The PDK used here is IHP SG13G2 with a modified .lib file: the timing, capacitance and power values were changed, while the .lef, .gds and wire RC files are unchanged. All results below are for the modified .lib, and differ from what the original PDK gives.

<file path="config.mk">
export PLATFORM = ihp-sg13g2
export DESIGN_NAME = step_tracker
export DESIGN_NICKNAME = d
export VERILOG_FILES = /design/src/rtl/step_tracker.sv
export SDC_FILE = /design/constraint.sdc
export NUM_CORES = 1
export LEC_CHECK = 0
export BUFFER_PORTS_ARGS = -buffer_cell sg13g2_buf_2
export CAP_MARGIN = 0
export CORE_MARGIN = 24
export CORE_UTILIZATION = 62
export CTS_CLUSTER_DIAMETER = 200
export DETAILED_ROUTE_END_ITERATION = 6
export LIB_FILES = /design/modified/sg13g2_stdcell_typ_1p20V_25C.lib
export PLACE_DENSITY_LB_ADDON = 0.05
export SYNTH_ARGS = -nofsm -noshare
export SYNTH_HDL_FRONTEND = slang
export SYNTH_SLANG_ARGS = --single-unit
</file>
<file path="constraint.sdc">
create_clock -name CLK -period 1.85 [get_ports CLK]
set_input_delay 0 -clock CLK [delete_from_list [all_inputs] [get_ports CLK]]
set_output_delay 0 -clock CLK [all_outputs]
set_load 0.02 [all_outputs]
</file>
<file path="src/rtl/step_tracker.sv">
// Step statistics: edge-counted steps, distance and per-second rate tallies.
// All outputs are registered and saturate at the four-digit display limit.
module step_tracker #(
    parameter int CLK_HZ              = 100000000,
    parameter int STEPS_PER_HALF_MILE = 1024,
    parameter int EARLY_SECONDS       = 9,
    parameter int SAT_MAX             = 9999
) (
    input  logic        CLK,
    input  logic        RESET,
    input  logic        stepIn,
    output logic [13:0] totalSteps,
    output logic [13:0] distanceCovered,
    output logic [13:0] thirtyTwoStepsPerSecond,
    output logic [13:0] sixtyFourStepsPerSecond,
    output logic        secondTick
);

    localparam int WW = (CLK_HZ > 1) ? $clog2(CLK_HZ) : 1;
    localparam int HW = $clog2(STEPS_PER_HALF_MILE);

    localparam logic [WW-1:0] WIN_LAST = WW'(CLK_HZ - 1);
    localparam logic [13:0]   SAT      = 14'(SAT_MAX);
    localparam logic [3:0]    EARLY    = 4'(EARLY_SECONDS);
    localparam logic [7:0]    RATE_LO  = 8'd32;
    localparam logic [7:0]    RATE_HI  = 8'd64;

    logic          step_prev_q,  step_prev_d;
    logic [WW-1:0] window_cnt_q, window_cnt_d;
    logic          second_tick_q, second_tick_d;
    logic [7:0]    per_sec_q,    per_sec_d;
    logic [HW-1:0] half_sub_q,   half_sub_d;
    logic [3:0]    elapsed_q,    elapsed_d;
    logic [13:0]   total_q,      total_d;
    logic [13:0]   dist_q,       dist_d;
    logic [13:0]   early_q,      early_d;
    logic [13:0]   fast_q,       fast_d;

    logic          step_evt;
    logic          window_end;
    logic          half_wrap;
    logic [7:0]    per_sec_inc;
    logic [7:0]    n_final;

    // Event detection and the free-running one-second window
    always_comb begin
        step_evt      = stepIn & ~step_prev_q;
        step_prev_d   = stepIn;
        window_end    = (window_cnt_q == WIN_LAST);
        window_cnt_d  = window_cnt_q + 1'b1;
        if (window_end) begin
            window_cnt_d = '0;
        end
        second_tick_d = (window_cnt_d == WIN_LAST);
    end

    // A step landing on the tick edge is folded into the ending window
    always_comb begin
        per_sec_inc = per_sec_q;
        if (per_sec_q != 8'hFF) begin
            per_sec_inc = per_sec_q + 8'd1;
        end
        n_final = step_evt ? per_sec_inc : per_sec_q;
        per_sec_d = window_end ? 8'd0 : n_final;
    end

    // Lifetime step count and distance
    always_comb begin
        total_d = total_q;
        if (step_evt && (total_q < SAT)) begin
            total_d = total_q + 14'd1;
        end

        half_sub_d = half_sub_q;
        half_wrap  = 1'b0;
        if (step_evt) begin
            half_sub_d = half_sub_q + 1'b1;
            half_wrap  = &half_sub_q;
        end

        dist_d = dist_q;
        if (half_wrap && (dist_q < SAT)) begin
            dist_d = dist_q + 14'd1;
        end
    end

    // Per-window evaluation on the tick edge
    always_comb begin
        early_d   = early_q;
        fast_d    = fast_q;
        elapsed_d = elapsed_q;
        if (window_end) begin
            if ((elapsed_q < EARLY) && (n_final > RATE_LO)) begin
                early_d = early_q + 14'd1;
            end
            if ((n_final >= RATE_HI) && (fast_q < SAT)) begin
                fast_d = fast_q + 14'd1;
            end
            if (elapsed_q < EARLY) begin
                elapsed_d = elapsed_q + 4'd1;
            end
        end
    end

    always_ff @(posedge CLK or posedge RESET) begin
        if (RESET) begin
            step_prev_q   <= 1'b0;
            window_cnt_q  <= '0;
            second_tick_q <= 1'b0;
            per_sec_q     <= '0;
            half_sub_q    <= '0;
            elapsed_q     <= '0;
            total_q       <= '0;
            dist_q        <= '0;
            early_q       <= '0;
            fast_q        <= '0;
        end else begin
            step_prev_q   <= step_prev_d;
            window_cnt_q  <= window_cnt_d;
            second_tick_q <= second_tick_d;
            per_sec_q     <= per_sec_d;
            half_sub_q    <= half_sub_d;
            elapsed_q     <= elapsed_d;
            total_q       <= total_d;
            dist_q        <= dist_d;
            early_q       <= early_d;
            fast_q        <= fast_d;
        end
    end

    assign totalSteps              = total_q;
    assign distanceCovered         = dist_q;
    assign thirtyTwoStepsPerSecond = early_q;
    assign sixtyFourStepsPerSecond = fast_q;
    assign secondTick              = second_tick_q;

endmodule

</file>
<file path="ihp-sg13g2_excerpts/config.mk">
# Some lines of ihp-sg13g2/config.mk
# The design's config.mk overrides what is set with ?=.
export DONT_USE_CELLS += \
sg13g2_lgcp_1 \
sg13g2_sighold \
sg13g2_slgcp_1 \
sg13g2_dfrbp_2
export CORE_MARGIN ?= 17.5
export PLACE_DENSITY ?= 0.65
export MIN_ROUTING_LAYER    ?= Metal2
export MAX_ROUTING_LAYER    ?= Metal5
</file>
<file path="ihp-sg13g2_excerpts/tech.lef">
# Some lines of ihp-sg13g2/lef/sg13g2_tech.lef
LAYER Metal1
  TYPE ROUTING ;
  DIRECTION HORIZONTAL ;
  PITCH 0.42 ;
  WIDTH 0.16 ;
END Metal1
LAYER Metal2
  TYPE ROUTING ;
  DIRECTION VERTICAL ;
  PITCH 0.48 ;
  WIDTH 0.20 ;
END Metal2
LAYER Metal3
  TYPE ROUTING ;
  DIRECTION HORIZONTAL ;
  PITCH 0.42 ;
  WIDTH 0.20 ;
END Metal3
LAYER Metal4
  TYPE ROUTING ;
  DIRECTION VERTICAL ;
  PITCH 0.48 ;
  WIDTH 0.20 ;
END Metal4
LAYER Metal5
  TYPE ROUTING ;
  DIRECTION HORIZONTAL ;
  PITCH 0.42 ;
  WIDTH 0.20 ;
END Metal5
# Some lines of ihp-sg13g2/lef/sg13g2_stdcell.lef
SITE CoreSite
  CLASS CORE ;
  SIZE 0.48 BY 3.78 ;
END CoreSite
</file>
<file path="ihp-sg13g2_excerpts/setRC.tcl">
# Some lines of ihp-sg13g2/setRC.tcl
# kohm/um and pF/um, for estimates until the routed wires are extracted.
set_layer_rc -layer Metal2 -resistance 2.53519E-03 -capacitance 1.69121E-04
set_layer_rc -layer Metal3 -resistance 1.54329E-03 -capacitance 1.82832E-04
set_layer_rc -layer Metal4 -resistance 6.31424E-04 -capacitance 1.66454E-04
set_layer_rc -layer Metal5 -resistance 6.84051E-04 -capacitance 8.57431E-05
set_wire_rc -signal -resistance 2.07259E-03 -capacitance 1.73072E-04
set_wire_rc -clock -resistance 2.48603E-03 -capacitance 1.44812E-04
</file>
<file path="ihp-sg13g2_excerpts/modified/cells.lib">
/* modified .lib: these are not the original PDK's values */
/* An excerpt, not the whole library; the values are the modified ones that the flow read. Cells:
   for some kinds of gate, the type with the most total area after synthesis of the first run. It
   also covers part of the worst setup path after layout of the first run. Some of that path's arcs
   have their delay table, with only the index points near the path's slews and loads. Where several
   tables fit an arc's edges, the slowest sets its delay; tables that set no delay on this path are
   left out. The other tables are samples, cut to their first index points. Other cells, attributes
   and tables are omitted. */
/* /design/modified/sg13g2_stdcell_typ_1p20V_25C.lib (modified) */
library (sg13g2_stdcell_typ_1p20V_25C) {
  delay_model : table_lookup;
  capacitive_load_unit (1,pf);
  leakage_power_unit : "1pW";
  time_unit : "1ns";
  voltage_unit : "1V";
  nom_voltage : 1.2;
  power_lut_template (POWER_7x7ds1) {
    variable_1 : input_transition_time;
    variable_2 : total_output_net_capacitance;
  }
  lu_table_template (TIMING_DELAY_7x7ds1) {
    variable_1 : input_net_transition;
    variable_2 : total_output_net_capacitance;
  }
  power_lut_template (passive_POWER_7x1ds1) {
    variable_1 : input_transition_time;
  }
  cell (sg13g2_a21oi_1) {
    area : 9.072;
    cell_leakage_power : 222.085;
    pin (Y) {
      direction : "output";
      function : "!((A1*A2)+B1)";
      max_capacitance : 0.3;
      timing () {
        related_pin : "A1";
        timing_sense : negative_unate;
        timing_type : combinational;
        cell_rise (TIMING_DELAY_7x7ds1) {
          index_1 ("0.0186, 0.0966");
          index_2 ("0.001, 0.0234");
          values ( \
            "0.0370591, 0.141175", \
            "0.0573918, 0.166818" \
          );
        }
      }
    }
    pin (A1) {
      direction : "input";
      capacitance : 0.00301392;
      rise_capacitance : 0.00298592;
      fall_capacitance : 0.00304192;
    }
    pin (A2) {
      direction : "input";
      capacitance : 0.00304949;
      rise_capacitance : 0.00309582;
      fall_capacitance : 0.00300316;
    }
    pin (B1) {
      direction : "input";
      capacitance : 0.00287829;
      rise_capacitance : 0.0029488;
      fall_capacitance : 0.00280779;
    }
  }
  cell (sg13g2_and3_1) {
    area : 12.7008;
    cell_leakage_power : 218.526;
    pin (X) {
      direction : "output";
      function : "(A*B*C)";
      max_capacitance : 0.3;
    }
    pin (A) {
      direction : "input";
      capacitance : 0.00172429;
      rise_capacitance : 0.00171945;
      fall_capacitance : 0.00172912;
    }
    pin (B) {
      direction : "input";
      capacitance : 0.0017098;
      rise_capacitance : 0.00173844;
      fall_capacitance : 0.00168116;
    }
    pin (C) {
      direction : "input";
      capacitance : 0.00171529;
      rise_capacitance : 0.00175209;
      fall_capacitance : 0.00167848;
    }
  }
  cell (sg13g2_and4_1) {
    area : 14.5152;
    pin (X) {
      direction : "output";
      function : "(A*B*C*D)";
      max_capacitance : 0.3;
      timing () {
        related_pin : "D";
        timing_sense : positive_unate;
        timing_type : combinational;
        cell_rise (TIMING_DELAY_7x7ds1) {
          index_1 ("0.0186, 0.0966");
          index_2 ("0.001, 0.0234, 0.039");
          values ( \
            "0.118719, 0.189138, 0.227836", \
            "0.142476, 0.213221, 0.251811" \
          );
        }
      }
    }
    pin (A) {
      direction : "input";
      capacitance : 0.00161144;
      rise_capacitance : 0.00160235;
      fall_capacitance : 0.00162054;
    }
    pin (B) {
      direction : "input";
      capacitance : 0.00169714;
      rise_capacitance : 0.00172058;
      fall_capacitance : 0.00167369;
    }
    pin (C) {
      direction : "input";
      capacitance : 0.00169401;
      rise_capacitance : 0.00172378;
      fall_capacitance : 0.00166424;
    }
    pin (D) {
      direction : "input";
      capacitance : 0.00169942;
      rise_capacitance : 0.00173561;
      fall_capacitance : 0.00166323;
    }
  }
  cell (sg13g2_buf_1) {
    area : 7.2576;
    cell_leakage_power : 170.991;
    pin (X) {
      direction : "output";
      function : "A";
      max_capacitance : 0.3;
      timing () {
        related_pin : "A";
        timing_sense : positive_unate;
        timing_type : combinational;
        cell_rise (TIMING_DELAY_7x7ds1) {
          index_1 ("0.0186, 0.0966");
          index_2 ("0.0234, 0.039, 0.0648");
          values ( \
            "0.069189, 0.0953346, 0.138491", \
            "0.0895368, 0.115725, 0.158814" \
          );
        }
      }
    }
    pin (A) {
      direction : "input";
      capacitance : 0.00196915;
      rise_capacitance : 0.00199468;
      fall_capacitance : 0.00194362;
    }
  }
  cell (sg13g2_dfrbpq_1) {
    area : 48.9888;
    cell_leakage_power : 1230.34;
    pin (Q) {
      direction : "output";
      function : "IQ";
      max_capacitance : 0.3;
      timing () {
        related_pin : "CLK";
        timing_sense : non_unate;
        timing_type : rising_edge;
        cell_rise (TIMING_DELAY_7x7ds1) {
          index_1 ("0.0186, 0.0966");
          index_2 ("0.001, 0.0234");
          values ( \
            "0.131302, 0.186107", \
            "0.162862, 0.21815" \
          );
        }
      }
    }
    pin (CLK) {
      direction : "input";
      capacitance : 0.00232653;
      rise_capacitance : 0.00249425;
      fall_capacitance : 0.00213085;
      internal_power () {
        rise_power (passive_POWER_7x1ds1) {
          index_1 ("0.0186, 0.0966");
          values ( \
            "0.0165702, 0.0159907" \
          );
        }
      }
    }
    pin (D) {
      direction : "input";
      capacitance : 0.00119248;
      rise_capacitance : 0.00118401;
      fall_capacitance : 0.00120096;
    }
    pin (RESET_B) {
      direction : "input";
      capacitance : 0.00427279;
      rise_capacitance : 0.00428114;
      fall_capacitance : 0.00426584;
    }
    ff (IQ,IQN) {
      clear : "RESET_B'";
      clocked_on : "CLK";
      next_state : "D";
    }
  }
  cell (sg13g2_inv_1) {
    area : 5.4432;
    cell_leakage_power : 132.937;
    pin (Y) {
      direction : "output";
      function : "!(A)";
      max_capacitance : 0.3;
      timing () {
        related_pin : "A";
        timing_sense : negative_unate;
        timing_type : combinational;
        cell_rise (TIMING_DELAY_7x7ds1) {
          index_1 ("0.0186, 0.0966");
          index_2 ("0.001, 0.0234, 0.039");
          values ( \
            "0.010488, 0.0432974, 0.0653499", \
            "0.020315, 0.0649633, 0.0878944" \
          );
        }
      }
    }
    pin (A) {
      direction : "input";
      capacitance : 0.00212191;
      rise_capacitance : 0.00216021;
      fall_capacitance : 0.00208363;
    }
  }
  cell (sg13g2_nand2_1) {
    area : 7.2576;
    cell_leakage_power : 112.119;
    pin (Y) {
      direction : "output";
      function : "!(A*B)";
      max_capacitance : 0.3;
      internal_power () {
        related_pin : "B";
        rise_power (POWER_7x7ds1) {
          index_1 ("0.0186, 0.0966");
          index_2 ("0.001, 0.0234");
          values ( \
            "0.00260868, 0.00280599", \
            "0.00240467, 0.00262394" \
          );
        }
      }
    }
    pin (A) {
      direction : "input";
      capacitance : 0.00216445;
      rise_capacitance : 0.00219573;
      fall_capacitance : 0.00213317;
    }
    pin (B) {
      direction : "input";
      capacitance : 0.00223359;
      rise_capacitance : 0.00232202;
      fall_capacitance : 0.00214515;
    }
  }
  cell (sg13g2_nand4_1) {
    area : 10.8864;
    pin (Y) {
      direction : "output";
      function : "!(A*B*C*D)";
      max_capacitance : 0.3;
      timing () {
        related_pin : "C";
        timing_sense : negative_unate;
        timing_type : combinational;
        cell_fall (TIMING_DELAY_7x7ds1) {
          index_1 ("0.0966, 0.174, 0.3294");
          index_2 ("0.001, 0.0234, 0.039");
          values ( \
            "0.07863, 0.215327, 0.30752", \
            "0.0920722, 0.234878, 0.327591", \
            "0.111928, 0.269993, 0.365667" \
          );
        }
      }
    }
    pin (A) {
      direction : "input";
      capacitance : 0.00215327;
      rise_capacitance : 0.00217685;
      fall_capacitance : 0.00212969;
    }
    pin (B) {
      direction : "input";
      capacitance : 0.00225775;
      rise_capacitance : 0.00233023;
      fall_capacitance : 0.00218527;
    }
    pin (C) {
      direction : "input";
      capacitance : 0.0022718;
      rise_capacitance : 0.00235381;
      fall_capacitance : 0.00218979;
    }
    pin (D) {
      direction : "input";
      capacitance : 0.00224951;
      rise_capacitance : 0.00234095;
      fall_capacitance : 0.00215806;
    }
  }
  cell (sg13g2_nor2_1) {
    area : 7.2576;
    cell_leakage_power : 125.214;
    pin (Y) {
      direction : "output";
      function : "!(A+B)";
      max_capacitance : 0.3;
    }
    pin (A) {
      direction : "input";
      capacitance : 0.00212848;
      rise_capacitance : 0.00210853;
      fall_capacitance : 0.00214843;
    }
    pin (B) {
      direction : "input";
      capacitance : 0.00204334;
      rise_capacitance : 0.00209494;
      fall_capacitance : 0.00199174;
    }
  }
  cell (sg13g2_nor3_2) {
    area : 16.3296;
    pin (Y) {
      direction : "output";
      function : "!(A+B+C)";
      max_capacitance : 0.6;
      timing () {
        related_pin : "C";
        timing_sense : negative_unate;
        timing_type : combinational;
        cell_rise (TIMING_DELAY_7x7ds1) {
          index_1 ("0.0186, 0.0966");
          index_2 ("0.001, 0.0468");
          values ( \
            "0.023149, 0.126763", \
            "0.0347637, 0.14142" \
          );
        }
      }
    }
    pin (A) {
      direction : "input";
      capacitance : 0.00403178;
      rise_capacitance : 0.00398574;
      fall_capacitance : 0.00407783;
    }
    pin (B) {
      direction : "input";
      capacitance : 0.00402626;
      rise_capacitance : 0.0040251;
      fall_capacitance : 0.00402741;
    }
    pin (C) {
      direction : "input";
      capacitance : 0.00390029;
      rise_capacitance : 0.0040202;
      fall_capacitance : 0.00378038;
    }
  }
  cell (sg13g2_o21ai_1) {
    area : 9.072;
    cell_leakage_power : 222.886;
    pin (Y) {
      direction : "output";
      function : "!((A1+A2)*B1)";
      max_capacitance : 0.3;
      timing () {
        related_pin : "A1";
        timing_sense : negative_unate;
        timing_type : combinational;
        cell_rise (TIMING_DELAY_7x7ds1) {
          index_1 ("0.0186, 0.0966");
          index_2 ("0.001, 0.0234");
          values ( \
            "0.0347576, 0.116286", \
            "0.0495811, 0.133137" \
          );
        }
      }
    }
    pin (A1) {
      direction : "input";
      capacitance : 0.00269724;
      rise_capacitance : 0.00277134;
      fall_capacitance : 0.00262314;
    }
    pin (A2) {
      direction : "input";
      capacitance : 0.00267248;
      rise_capacitance : 0.00282203;
      fall_capacitance : 0.00252293;
    }
    pin (B1) {
      direction : "input";
      capacitance : 0.0025677;
      rise_capacitance : 0.0026397;
      fall_capacitance : 0.00249571;
    }
  }
  cell (sg13g2_or4_1) {
    area : 14.5152;
    cell_leakage_power : 193.61;
    pin (X) {
      direction : "output";
      function : "(A+B+C+D)";
      max_capacitance : 0.3;
      timing () {
        related_pin : "C";
        timing_sense : positive_unate;
        timing_type : combinational;
        cell_fall (TIMING_DELAY_7x7ds1) {
          index_1 ("0.174, 0.3294, 0.6408");
          index_2 ("0.001, 0.0234");
          values ( \
            "0.140732, 0.1989", \
            "0.16317, 0.223305", \
            "0.196163, 0.260021" \
          );
        }
      }
    }
    pin (A) {
      direction : "input";
      capacitance : 0.00186325;
      rise_capacitance : 0.00187273;
      fall_capacitance : 0.00185377;
    }
    pin (B) {
      direction : "input";
      capacitance : 0.00179795;
      rise_capacitance : 0.00182322;
      fall_capacitance : 0.00177268;
    }
    pin (C) {
      direction : "input";
      capacitance : 0.00177436;
      rise_capacitance : 0.00181107;
      fall_capacitance : 0.00173766;
    }
    pin (D) {
      direction : "input";
      capacitance : 0.00171525;
      rise_capacitance : 0.00179033;
      fall_capacitance : 0.00164017;
    }
  }
  cell (sg13g2_xnor2_1) {
    area : 14.5152;
    cell_leakage_power : 479.127;
    pin (Y) {
      direction : "output";
      function : "!(A^B)";
      max_capacitance : 0.3;
      timing () {
        related_pin : "B";
        timing_sense : positive_unate;
        timing_type : combinational;
        when : "A";
        cell_fall (TIMING_DELAY_7x7ds1) {
          index_1 ("0.0186, 0.0966, 0.174");
          index_2 ("0.001, 0.0234, 0.039");
          values ( \
            "0.0431639, 0.097914, 0.136087", \
            "0.0623748, 0.118573, 0.156878", \
            "0.0748488, 0.131741, 0.170033" \
          );
        }
      }
      internal_power () {
        related_pin : "B";
        rise_power (POWER_7x7ds1) {
          index_1 ("0.0186, 0.0966");
          index_2 ("0.001, 0.0234, 0.039");
          values ( \
            "0.00747738, 0.0074463, 0.00727666", \
            "0.00716042, 0.00730861, 0.0072726" \
          );
        }
      }
    }
    pin (A) {
      direction : "input";
      capacitance : 0.00562179;
      rise_capacitance : 0.00565498;
      fall_capacitance : 0.0055886;
    }
    pin (B) {
      direction : "input";
      capacitance : 0.00508831;
      rise_capacitance : 0.00510961;
      fall_capacitance : 0.00506701;
    }
  }
}
</file>
# results with the modified .lib
; ---- The excerpt's cells in the synthesized netlist of the first run
[synth_cells_by_type]
columns = lib_cell, n, area_um2
row1 = dfrbpq_1, 107, 5241.8
row2 = xnor2_1, 61, 885.4
row3 = nand2_1, 40, 290.3
row4 = and3_1, 20, 254.0
row5 = nand4_1, 19, 206.8
row6 = nor2_1, 21, 152.4
row7 = and4_1, 10, 145.2
row8 = o21ai_1, 15, 136.1
row9 = buf_1, 18, 130.6
row10 = inv_1, 17, 92.5
row11 = a21oi_1, 10, 90.7
row12 = or4_1, 3, 43.5
row13 = nor3_2, 1, 16.3
row14 = types not in the excerpt (15), 126, 1400.7
row15 = all cells, 468, 9086.5

; ---- Cell delays on the worst setup path of the routed design of the first run
; With extracted wires. A load is pins plus wire; the timer also models wire resistance, so a delay can differ from the table's value at that load.
[layout_launch]
path_type = register to register
launch_clk_at_ns = 0.1768
[layout_arcs]
columns = lib_cell, pins, edge_in_out, wire_delay_in_ns, input_transition_ns, fanout, load_cap_pF, arc_delay_ns, out_arrival_ns
row1 = dfrbpq_1, CLK->Q, rise->rise, 0.0000, 0.0180, 4, 0.0179, 0.1722, 0.3491
row2 = and4_1, D->X, rise->rise, 0.0001, 0.0674, 7, 0.0251, 0.2083, 0.5574
row3 = nand4_1, C->Y, rise->fall, 0.0003, 0.1019, 7, 0.0298, 0.2541, 0.8118
row4 = or4_1, C->X, fall->fall, 0.0005, 0.2598, 4, 0.0157, 0.1920, 1.0042
row5 = nor3_2, C->Y, fall->rise, 0.0001, 0.0571, 6, 0.0207, 0.0740, 1.0784
row6 = buf_1, A->X, rise->rise, 0.0003, 0.0809, 8, 0.0300, 0.0963, 1.1750
row7 = nand4_1, D->Y, rise->fall, 0.0005, 0.0770, 1, 0.0071, 0.1134, 1.2888
row8 = xnor2_1, B->Y, fall->fall, 0.0000, 0.0881, 1, 0.0038, 0.0674, 1.3562
[layout_path_end]
arrival_ns = 1.3563
required_ns = 1.9298
path_slack_ns = 0.5735

# results with the modified .lib
==> flow_metrics.py, run 1 <==
metrics = {
    "detailed_routing": {
        "via_per_inst": 6.22,
        "drtAntennaViolNets": 0,
        "remaining_drc_errors": 0,
        "firstDrtPassIters": 4,
        "wirelength_mm": 13.3,
        "first_iter_violations": 210,
        "wl_per_cell_um": 24.4,
        "vias": 3379,
    },
    "global_route": {
        "grt_max_degree": 17,
        "grt_pass1_wl_mm": 22.1,
        "grt_usage": 0.0660,
        "antenna_found_initial": 0,
        "gr-total-overflow": 0,
        "grt_pass1_vias": 3573,
    },
    "pwr": {
        "total_power_mw": 6.76,
        "p_leak_nw": 630,
        "power_density_mw_per_mm2": 678,
        "max-vdd-ir-drop_mv": 9.18,
    },
    "sta": {
        "finClkSkew_ps": 5.06,
        "setup_violations": 0,
        "period_minus_slack_ps": 1280,
        "drv_slew": 0,
        "fmax_mhz": 783,
        "hold_viol_final": 0,
        "rsz0062_at_grt": "no",
        "fin_setup_tns_ps": 0,
        "max_slew_margin": 0.896,
        "drv_fanout": 1,
        "period_share": 0.690,
        "worst_pin_slew_ps": 260,
    },
    "synthesis": {
        "synthCells": 468,
        "syn_area_mm2": 0.00909,
        "synth-seq-cells": 107,
        "ys.warnings.count": 1,
        "synth_nets": 471,
        "seq_area_frac_synth": 0.577,
        "syn_area_per_cell_um2": 19.4,
        "ys_types": 28,
    },
    "clock_network": {
        "clkSlewWorstSetupHoldPaths_ps": 20,
        "cts_setup_buffers": 0,
        "cts_root_buffer": "buf_4",
        "post_cts_resized": 0,
        "insertion_delay_ps": 180,
        "clock_path_buffers": 2,
        "h-tree-depth": 4,
        "cts_tree": "done",
        "cts_made_buffers": 17,
        "cts_num_sinks": 107,
    },
    "finish": {
        "drive_gt1_frac": 0.155,
        "antenna_cells": 0,
        "final_nets": 543,
        "fillCellCount": 632,
        "areaGrowthSynthToFinish_pct": 9.84,
    },
    "worst_setup_path": {
        "cp.arrival_ps": 1360,
        "end_kind": "register",
        "crit_cells": 7,
        "crit_path_max_fanout": 8,
        "timing.rr.start": "window_cnt_q[2]",
        "reg2reg_to": "sixtyFourStepsPerSecond[3]",
        "cp-start-kind": "register",
        "crit_path_cell_trace": "and4_1 -> nand4_1 -> or4_1 -> nor3_2 -> buf_1 -> nand4_1 -> xnor2_1",
        "crit_family": "simple AND/OR/NAND/NOR gates",
        "r2r_slack_ps": 570,
        "crit_start": "window_cnt_q[2]",
        "path_buf_inv": 1,
        "crit_end": "sixtyFourStepsPerSecond[3]",
        "cp_common_cell": "nand4_1",
        "worstSetupPathType": "reg -> reg",
        "max_stage_delay_ps": 250,
        "crit_slowest_cell": "nand4_1",
        "reg2regPathDepth": 7,
        "crit_required_ps": 1930,
    },
    "floorplan": {
        "tap_cells": 0,
        "dieArea_mm2": 0.0286,
        "start_util": 0.641,
        "rows": 31,
        "dieHeight_um": 169,
        "core_mm2": 0.0142,
        "ioPinCount": 60,
        "die_w_um": 169,
    },
    "placement": {
        "hpwl_mm": 10.3,
        "portBuffers": 59,
        "globalplace.congestion": 0.521,
    },
    "run": {
        "maxCapViolCount": 0,
    },
    "outcome": {
        "violations": "max-fanout violations",
        "status": "finished, violations left",
    },
    "hold_path": {
        "min_path_type": "in -> async",
    },
}
[layout by cell type, fill, tap and decap left out, drive strengths merged]
cell and n:
a21o 5, a21oi 10, a221oi 3, and2 9, and3 20, and4 10
buf 102, dfrbpq 107, dlygate4sd3 1, inv 17, nand2 40, nand2b 9
nand3 29, nand3b 2, nand4 19, nor2 21, nor2b 4, nor3 13
nor4 12, o21ai 15, or2 4, or4 3, xnor2 61, xor2 27
[cells in the mapped netlist]
library cell | number | area share
xnor2_1 | 61 | 0.097
buf_1 | 18 | 0.014
and4_1 | 10 | 0.016
xor2_1 | 27 | 0.043
buf_4 | 2 | 0.0032
or2_1 | 4 | 0.0040
nor2_1 | 21 | 0.017
nand4_1 | 19 | 0.023
nand2_1 | 40 | 0.032
a21oi_1 | 10 | 0.010
nor4_2 | 2 | 0.0048
nand2b_1 | 9 | 0.0090
o21ai_1 | 15 | 0.015
buf_2 | 7 | 0.0070
nor3_2 | 1 | 0.0018
nor3_1 | 12 | 0.012
and3_1 | 20 | 0.028
nand3b_1 | 2 | 0.0028
buf_8 | 1 | 0.0026
and2_1 | 9 | 0.0090
nor2b_1 | 4 | 0.0040
inv_1 | 17 | 0.010
or4_1 | 3 | 0.0048
nor4_1 | 10 | 0.012
dfrbpq_1 | 107 | 0.58
nand3_1 | 29 | 0.029
a221oi_1 | 3 | 0.0048
a21o_1 | 5 | 0.0070
[layer usage]
| layer | vias up | track usage | wire, um |
|---|---|---|---|
| Metal1 | 1822 | - | - |
| Metal2 | 1518 | 0.170 | 7400 |
| Metal3 | 39 | 0.102 | 5680 |
| Metal4 | 0 | 0 | 190 |
| Metal5 | - | 0 | 0 |
[registers in the layout, summed over array words and instances, names as in the netlist]
signal and cells:
elapsed_q 4, totalSteps 14, thirtyTwoStepsPerSecond 14, sixtyFourStepsPerSecond 14
secondTick 1, step_prev_q 1, half_sub_q 10, distanceCovered 14
per_sec_q 8, window_cnt_q 27
[cells by family after synthesis]
| family | Yosys count | synth area share |
|---|---|---|
| AO/OA/AOI/OAI | 33 | 0.0367 |
| buffers and inverters | 45 | 0.0373 |
| flip-flops | 107 | 0.577 |
| AND/OR/NAND/NOR | 195 | 0.208 |
| XOR/XNOR | 88 | 0.141 |
[worst min path at each step]
stage	endpoint	slack, ps
2_1_floorplan	step_prev_q	30
3_3_place_gp	step_prev_q	80
3_5_place_dp	step_prev_q	80
4_1_cts	thirtyTwoStepsPerSecond[4]	70
5_1_grt	thirtyTwoStepsPerSecond[5]	60
6_report	thirtyTwoStepsPerSecond[5]	70
[per-stage QoR]
stage / utilization / std cells / hold slack [ps] / setup WS [ps] / cell area [um2]
4_1_cts: 0.704 / 543 / 65.9 / 574 / 9980
2_1_floorplan: - / 468 / 27.1 / 878 / 9090
6_report: 0.704 / 543 / 69.2 / 574 / 9980
5_1_grt: 0.704 / 543 / 60.6 / 475 / 9980
3_5_place_dp: 0.672 / 520 / 77.3 / 580 / 9530
3_3_place_gp: 0.672 / 520 / 75.2 / 632 / 9530
[cell type report]
| class | count | area, um2 | area share |
|---|---|---|---|
| repair buffers | 81 | 704 | 0.0705 |
| inverters | 17 | 92.5 | 0.00927 |
| flip-flops and latches | 107 | 5240 | 0.525 |
| multi-input cells | 316 | 3510 | 0.351 |
| clock buffers | 22 | 437 | 0.0438 |
[worst reg2reg max path, stage delays in order (launching register included)]
cell	delay [ps]
dfrbpq_1	170
and4_1	210
nand4_1	250
or4_1	190
nor3_2	70
buf_1	100
nand4_1	110
xnor2_1	70
[power breakdown]
group,internal (mW),total (mW),switching (mW)
Combinational,0.140,0.279,0.139
Sequential,5.07,5.18,0.113
Clock,0.838,1.30,0.461
[what timing repair did]
item | in CTS | in global routing
hold buffers | 1 | 0
hold endpoints to repair | 2 | 0
setup endpoints to repair | 0 | 0
Power figures use the tool's default switching activity.
==> run 2: changes to the inputs <==
CORE_UTILIZATION = 58   (was 62)
clock period = 1.3 ns   (was 1.85 ns; I/O delays follow)
# results with the modified .lib
==> run 2 against run 1 <==
  * Clock skew is essentially flat
  * Cell count grew 1.5%
  * The flow still finishes with violations (max-fanout violations)
  * Clock power grew 43%
  * Count of clock-buffer cells in the layout is the same
  * Largest power group unchanged
  * Global-route usage shrank 0.47 points
  * First-iteration DRC count shrank 19%
  * Utilization shrank 3.8 points
==> flow_metrics.py, run 2 (synthesis gave the netlist of run 1 again) <==
metrics = {
    "global_route": {
        "grt_pass1_vias": 3569,
        "grt_pass1_wl_mm": 22.1,
        "gr-total-overflow": 0,
        "grt_max_degree": 17,
        "grt_usage": 0.0613,
        "antenna_found_initial": 0,
    },
    "sta": {
        "hold_viol_final": 0,
        "drv_fanout": 1,
        "rsz0062_at_grt": "no",
        "fin_setup_tns_ps": 0,
        "hold-worst-slack_ps": 126,
        "finClkSkew_ps": 5.10,
        "drv_slew": 0,
        "worst_pin_slew_ps": 201,
        "fmax_mhz": 864,
        "period_minus_slack_ps": 1160,
        "max_slew_margin": 0.920,
        "period_share": 0.891,
        "finalWorstSetupSlack_ps": 142,
        "setup_violations": 0,
    },
    "pwr": {
        "power_density_mw_per_mm2": 959,
        "max-vdd-ir-drop_mv": 13.6,
        "total_power_mw": 9.64,
        "p_leak_nw": 727,
    },
    "clock_network": {
        "cts_made_buffers": 17,
        "insertion_delay_ps": 180,
        "clock_path_buffers": 2,
        "cts_tree": "done",
        "cts_setup_buffers": 0,
        "post_cts_resized": 0,
        "hold_buffers": 2,
        "clkSlewWorstSetupHoldPaths_ps": 20,
        "h-tree-depth": 4,
        "cts_num_sinks": 107,
        "cts_root_buffer": "buf_4",
    },
    "worst_setup_path": {
        "crit_path_max_fanout": 7,
        "worstSetupPathType": "reg -> reg",
        "end_kind": "register",
        "cp.arrival_ps": 1240,
        "cp-start-kind": "register",
        "crit_required_ps": 1380,
    },
    "finish": {
        "largest_register_ffs": 27,
        "final_nets": 551,
        "drive_gt1_frac": 0.154,
        "antenna_cells": 0,
        "layout.cells.non_filler": 551,
        "areaGrowthSynthToFinish_pct": 10.6,
        "layout_commonest_cell": "dfrbpq_1",
        "post-route-util": 0.666,
        "fillCellCount": 720,
        "design_area_mm2": 0.0101,
        "regMostFlops": "window_cnt_q",
        "most-common-layout-cells": "dfrbpq_1, buf_2, xnor2_1, nand2_1, nand3_1",
    },
    "detailed_routing": {
        "top_layer": "Metal5",
        "wl_metal4_um": 170,
        "wl_per_cell_um": 24.2,
        "first_iter_violations": 171,
        "metal3RoutedLength_mm": 5.83,
        "firstDrtPassIters": 4,
        "remaining_drc_errors": 0,
        "wirelength_mm": 13.3,
        "vias": 3454,
        "wl_metal2_mm": 7.28,
        "via_per_inst": 6.27,
        "drtAntennaViolNets": 0,
    },
    "placement": {
        "placed_cells": 527,
        "hpwl_mm": 10.2,
        "placed_area_mm2": 0.00958,
        "dp_slack_ps": 156,
        "globalplace.congestion": 0.483,
        "portBuffers": 59,
    },
    "run": {
        "maxCapViolCount": 0,
    },
    "floorplan": {
        "tap_cells": 0,
        "start_util": 0.602,
        "core_mm2": 0.0151,
        "ioPinCount": 60,
        "dieHeight_um": 173,
        "rows": 32,
        "dieArea_mm2": 0.0300,
        "die_w_um": 173,
    },
    "outcome": {
        "status": "finished, violations left",
        "violations": "max-fanout violations",
    },
    "hold_path": {
        "min_path_type": "in -> reg",
    },
}
## run 2: path summary, 6_finish.rpt
kind	start	to	slack, ps	depth (start not counted)
max	window_cnt_q[1]	secondTick	140	8
min	stepIn	step_prev_q	130	2
max reg2reg	window_cnt_q[1]	secondTick	140	8
min reg2reg	half_sub_q[9]	half_sub_q[9]	210	1
max in group asynchronous	RESET	window_cnt_q[11]	650	7
min in group asynchronous	RESET	per_sec_q[3]	230	3
## run 2: power by group
| part | switching, mW | internal, mW |
|---|---|---|
| Sequential | 0.161 | 7.22 |
| Combinational | 0.200 | 0.202 |
| Clock | 0.663 | 1.19 |
| Total | 1.02 | 8.61 |
## run 2: final cells by class
cell class / instances / area, um2 / share of cell area
Sequential cell: 107 / 5240 / 0.522
Clock buffer: 22 / 437 / 0.0435
Timing Repair Buffer: 89 / 773 / 0.0769
Multi-Input combinational cell: 316 / 3510 / 0.349
Inverter: 17 / 92.5 / 0.00921
## run 2: worst max-delay path, cell delays in order (launching register included)
cell      delay, ps
dfrbpq_1        180
and4_1          200
nand4_1         160
buf_1            70
buf_1            70
nor4_1           80
a21oi_1          40
a221oi_1        120
and4_1          140
## run 2: routing by layer
layer   global-route usage  vias to the layer above
Metal5                   0                        -
Metal2               0.158                     1568
Metal1                   -                     1835
Metal3              0.0940                       48
Metal4                   0                        3
==> run 3: changes to the inputs <==
CORE_UTILIZATION = 55   (was 58)
clock period = 1.09 ns   (was 1.3 ns; I/O delays follow)
# results with the modified .lib
==> run 3 against run 2 <==
  * The flow still finishes with violations (max-fanout violations)
  * Power is 19% higher
  * Clock skew hardly changed
  * Sequential power is 19% higher
  * Worst setup slack worse by 59 ps
  * Via count is 1.8% lower
  * Largest cell class unchanged
==> flow_metrics.py, run 3 (synthesis gave the netlist of run 1 again) <==
metrics = {
    "outcome": {
        "status": "finished, violations left",
        "violations": "max-fanout violations",
    },
    "sta": {
        "setup_violations": 0,
        "period_share": 0.924,
        "max_slew_margin": 0.945,
        "finClkSkew_ps": 5.11,
        "fmax_mhz": 993,
        "drv_fanout": 1,
        "rsz0062_at_grt": "no",
        "drv_slew": 0,
        "worst_pin_slew_ps": 138,
        "hold_viol_final": 0,
        "finalWorstSetupSlack_ps": 83.2,
        "fin_setup_tns_ps": 0,
        "period_minus_slack_ps": 1010,
    },
    "global_route": {
        "grt_pass1_vias": 3568,
        "gr-total-overflow": 0,
        "grt_max_degree": 17,
        "grt_usage": 0.0602,
        "grt_pass1_wl_mm": 21.8,
        "antenna_found_initial": 0,
    },
    "placement": {
        "placed_cells": 540,
        "portBuffers": 59,
        "globalplace.congestion": 0.514,
        "hpwl_mm": 10.3,
        "dp_slack_ps": 56.6,
        "placed_area_mm2": 0.00967,
    },
    "run": {
        "maxCapViolCount": 0,
    },
    "detailed_routing": {
        "firstDrtPassIters": 4,
        "wl_per_cell_um": 24.0,
        "first_iter_violations": 181,
        "remaining_drc_errors": 0,
        "wl_metal2_mm": 7.52,
        "wl_metal4_um": 113,
        "metal3RoutedLength_mm": 5.89,
        "via_per_inst": 6.01,
        "top_layer": "Metal4",
        "wirelength_mm": 13.5,
        "vias": 3391,
        "drtAntennaViolNets": 0,
    },
    "finish": {
        "largest_register_ffs": 27,
        "layout.cells.non_filler": 564,
        "layout_commonest_cell": "dfrbpq_1",
        "most-common-layout-cells": "dfrbpq_1, buf_2, xnor2_1, buf_1, nand2_1",
        "design_area_mm2": 0.0101,
        "areaGrowthSynthToFinish_pct": 11.5,
        "final_nets": 564,
        "fillCellCount": 794,
        "drive_gt1_frac": 0.151,
        "regMostFlops": "window_cnt_q",
        "antenna_cells": 0,
    },
    "worst_setup_path": {
        "worstSetupPathType": "reg -> reg",
        "crit_path_max_fanout": 6,
        "cp-start-kind": "register",
        "reg2reg_to": "sixtyFourStepsPerSecond[13]",
        "crit_path_cell_trace": "and4_1 -> nand4_1 -> buf_1 -> or4_1 -> nor3_2 -> and4_1 -> a21o_1",
        "crit_required_ps": 1170,
        "max_stage_delay_ps": 170,
        "crit_slowest_cell": "dfrbpq_1",
        "cp_common_cell": "and4_1",
        "end_kind": "register",
        "r2r_slack_ps": 80,
        "reg2regPathDepth": 7,
        "timing.rr.start": "window_cnt_q[2]",
        "cp.arrival_ps": 1090,
        "crit_family": "simple AND/OR/NAND/NOR gates",
        "path_buf_inv": 1,
    },
    "clock_network": {
        "clock_path_buffers": 2,
        "cts_made_buffers": 17,
        "cts_root_buffer": "buf_4",
        "h-tree-depth": 4,
        "clkSlewWorstSetupHoldPaths_ps": 20,
        "cts_tree": "done",
        "insertion_delay_ps": 180,
        "post_cts_resized": 0,
        "cts_num_sinks": 107,
    },
    "floorplan": {
        "start_util": 0.568,
        "dieArea_mm2": 0.0312,
        "rows": 33,
        "ioPinCount": 60,
        "tap_cells": 0,
        "dieHeight_um": 177,
        "die_w_um": 177,
        "core_mm2": 0.0160,
    },
    "pwr": {
        "power_density_mw_per_mm2": 1140,
        "p_leak_nw": 825,
        "max-vdd-ir-drop_mv": 28.2,
        "total_power_mw": 11.5,
    },
    "hold_path": {
        "min_path_type": "in -> async",
    },
}
-- run 3: cell type report --
cell class,count,area [um2],share of cell area
sequential,107,5240,0.517
multi-input combinational,316,3510,0.346
timing repair buffer,102,858,0.0847
clock buffer,22,437,0.0431
inverter,17,92.5,0.00913
-- run 3: worst max path at each step --
stage	from	end	slack, ps	cells after the start
5_1_grt	window_cnt_q[2]	thirtyTwoStepsPerSecond[9]	1	8
6_report	window_cnt_q[2]	sixtyFourStepsPerSecond[13]	80	7
3_5_place_dp	window_cnt_q[2]	sixtyFourStepsPerSecond[13]	60	6
3_3_place_gp	window_cnt_q[2]	secondTick	100	7
2_1_floorplan	sixtyFourStepsPerSecond[1]	sixtyFourStepsPerSecond[13]	120	7
4_1_cts	window_cnt_q[2]	sixtyFourStepsPerSecond[13]	50	6
-- run 3: power breakdown --
group / total, mW / switching, mW / internal, mW
Clock: 2.24 / 0.817 / 1.42
Sequential: 8.79 / 0.188 / 8.61
Combinational: 0.469 / 0.228 / 0.240
-- run 3: timing repair --
| item | in CTS | in global routing |
|---|---|---|
| setup buffers | 0 | 1 |
| hold buffers | 1 | 0 |
| setup endpoints to repair | 0 | 7 |
| endpoints found under the hold margin | 4 | 0 |
-- run 3: per-layer routing --
layer	track usage	up-vias
Metal1	-	1859
Metal4	0.000725	0
Metal5	0	-
Metal2	0.150	1508
Metal3	0.0965	24
-- run 3: through the flow --
| step | hold WS, ps | utilization |
|---|---|---|
| 6_report | 24.2 | 0.634 |
| 5_1_grt | 20.9 | 0.634 |
| 3_3_place_gp | 72.0 | 0.605 |
| 3_5_place_dp | 71.8 | 0.605 |
| 2_1_floorplan | 27.1 | - |
| 4_1_cts | 27.4 | 0.634 |
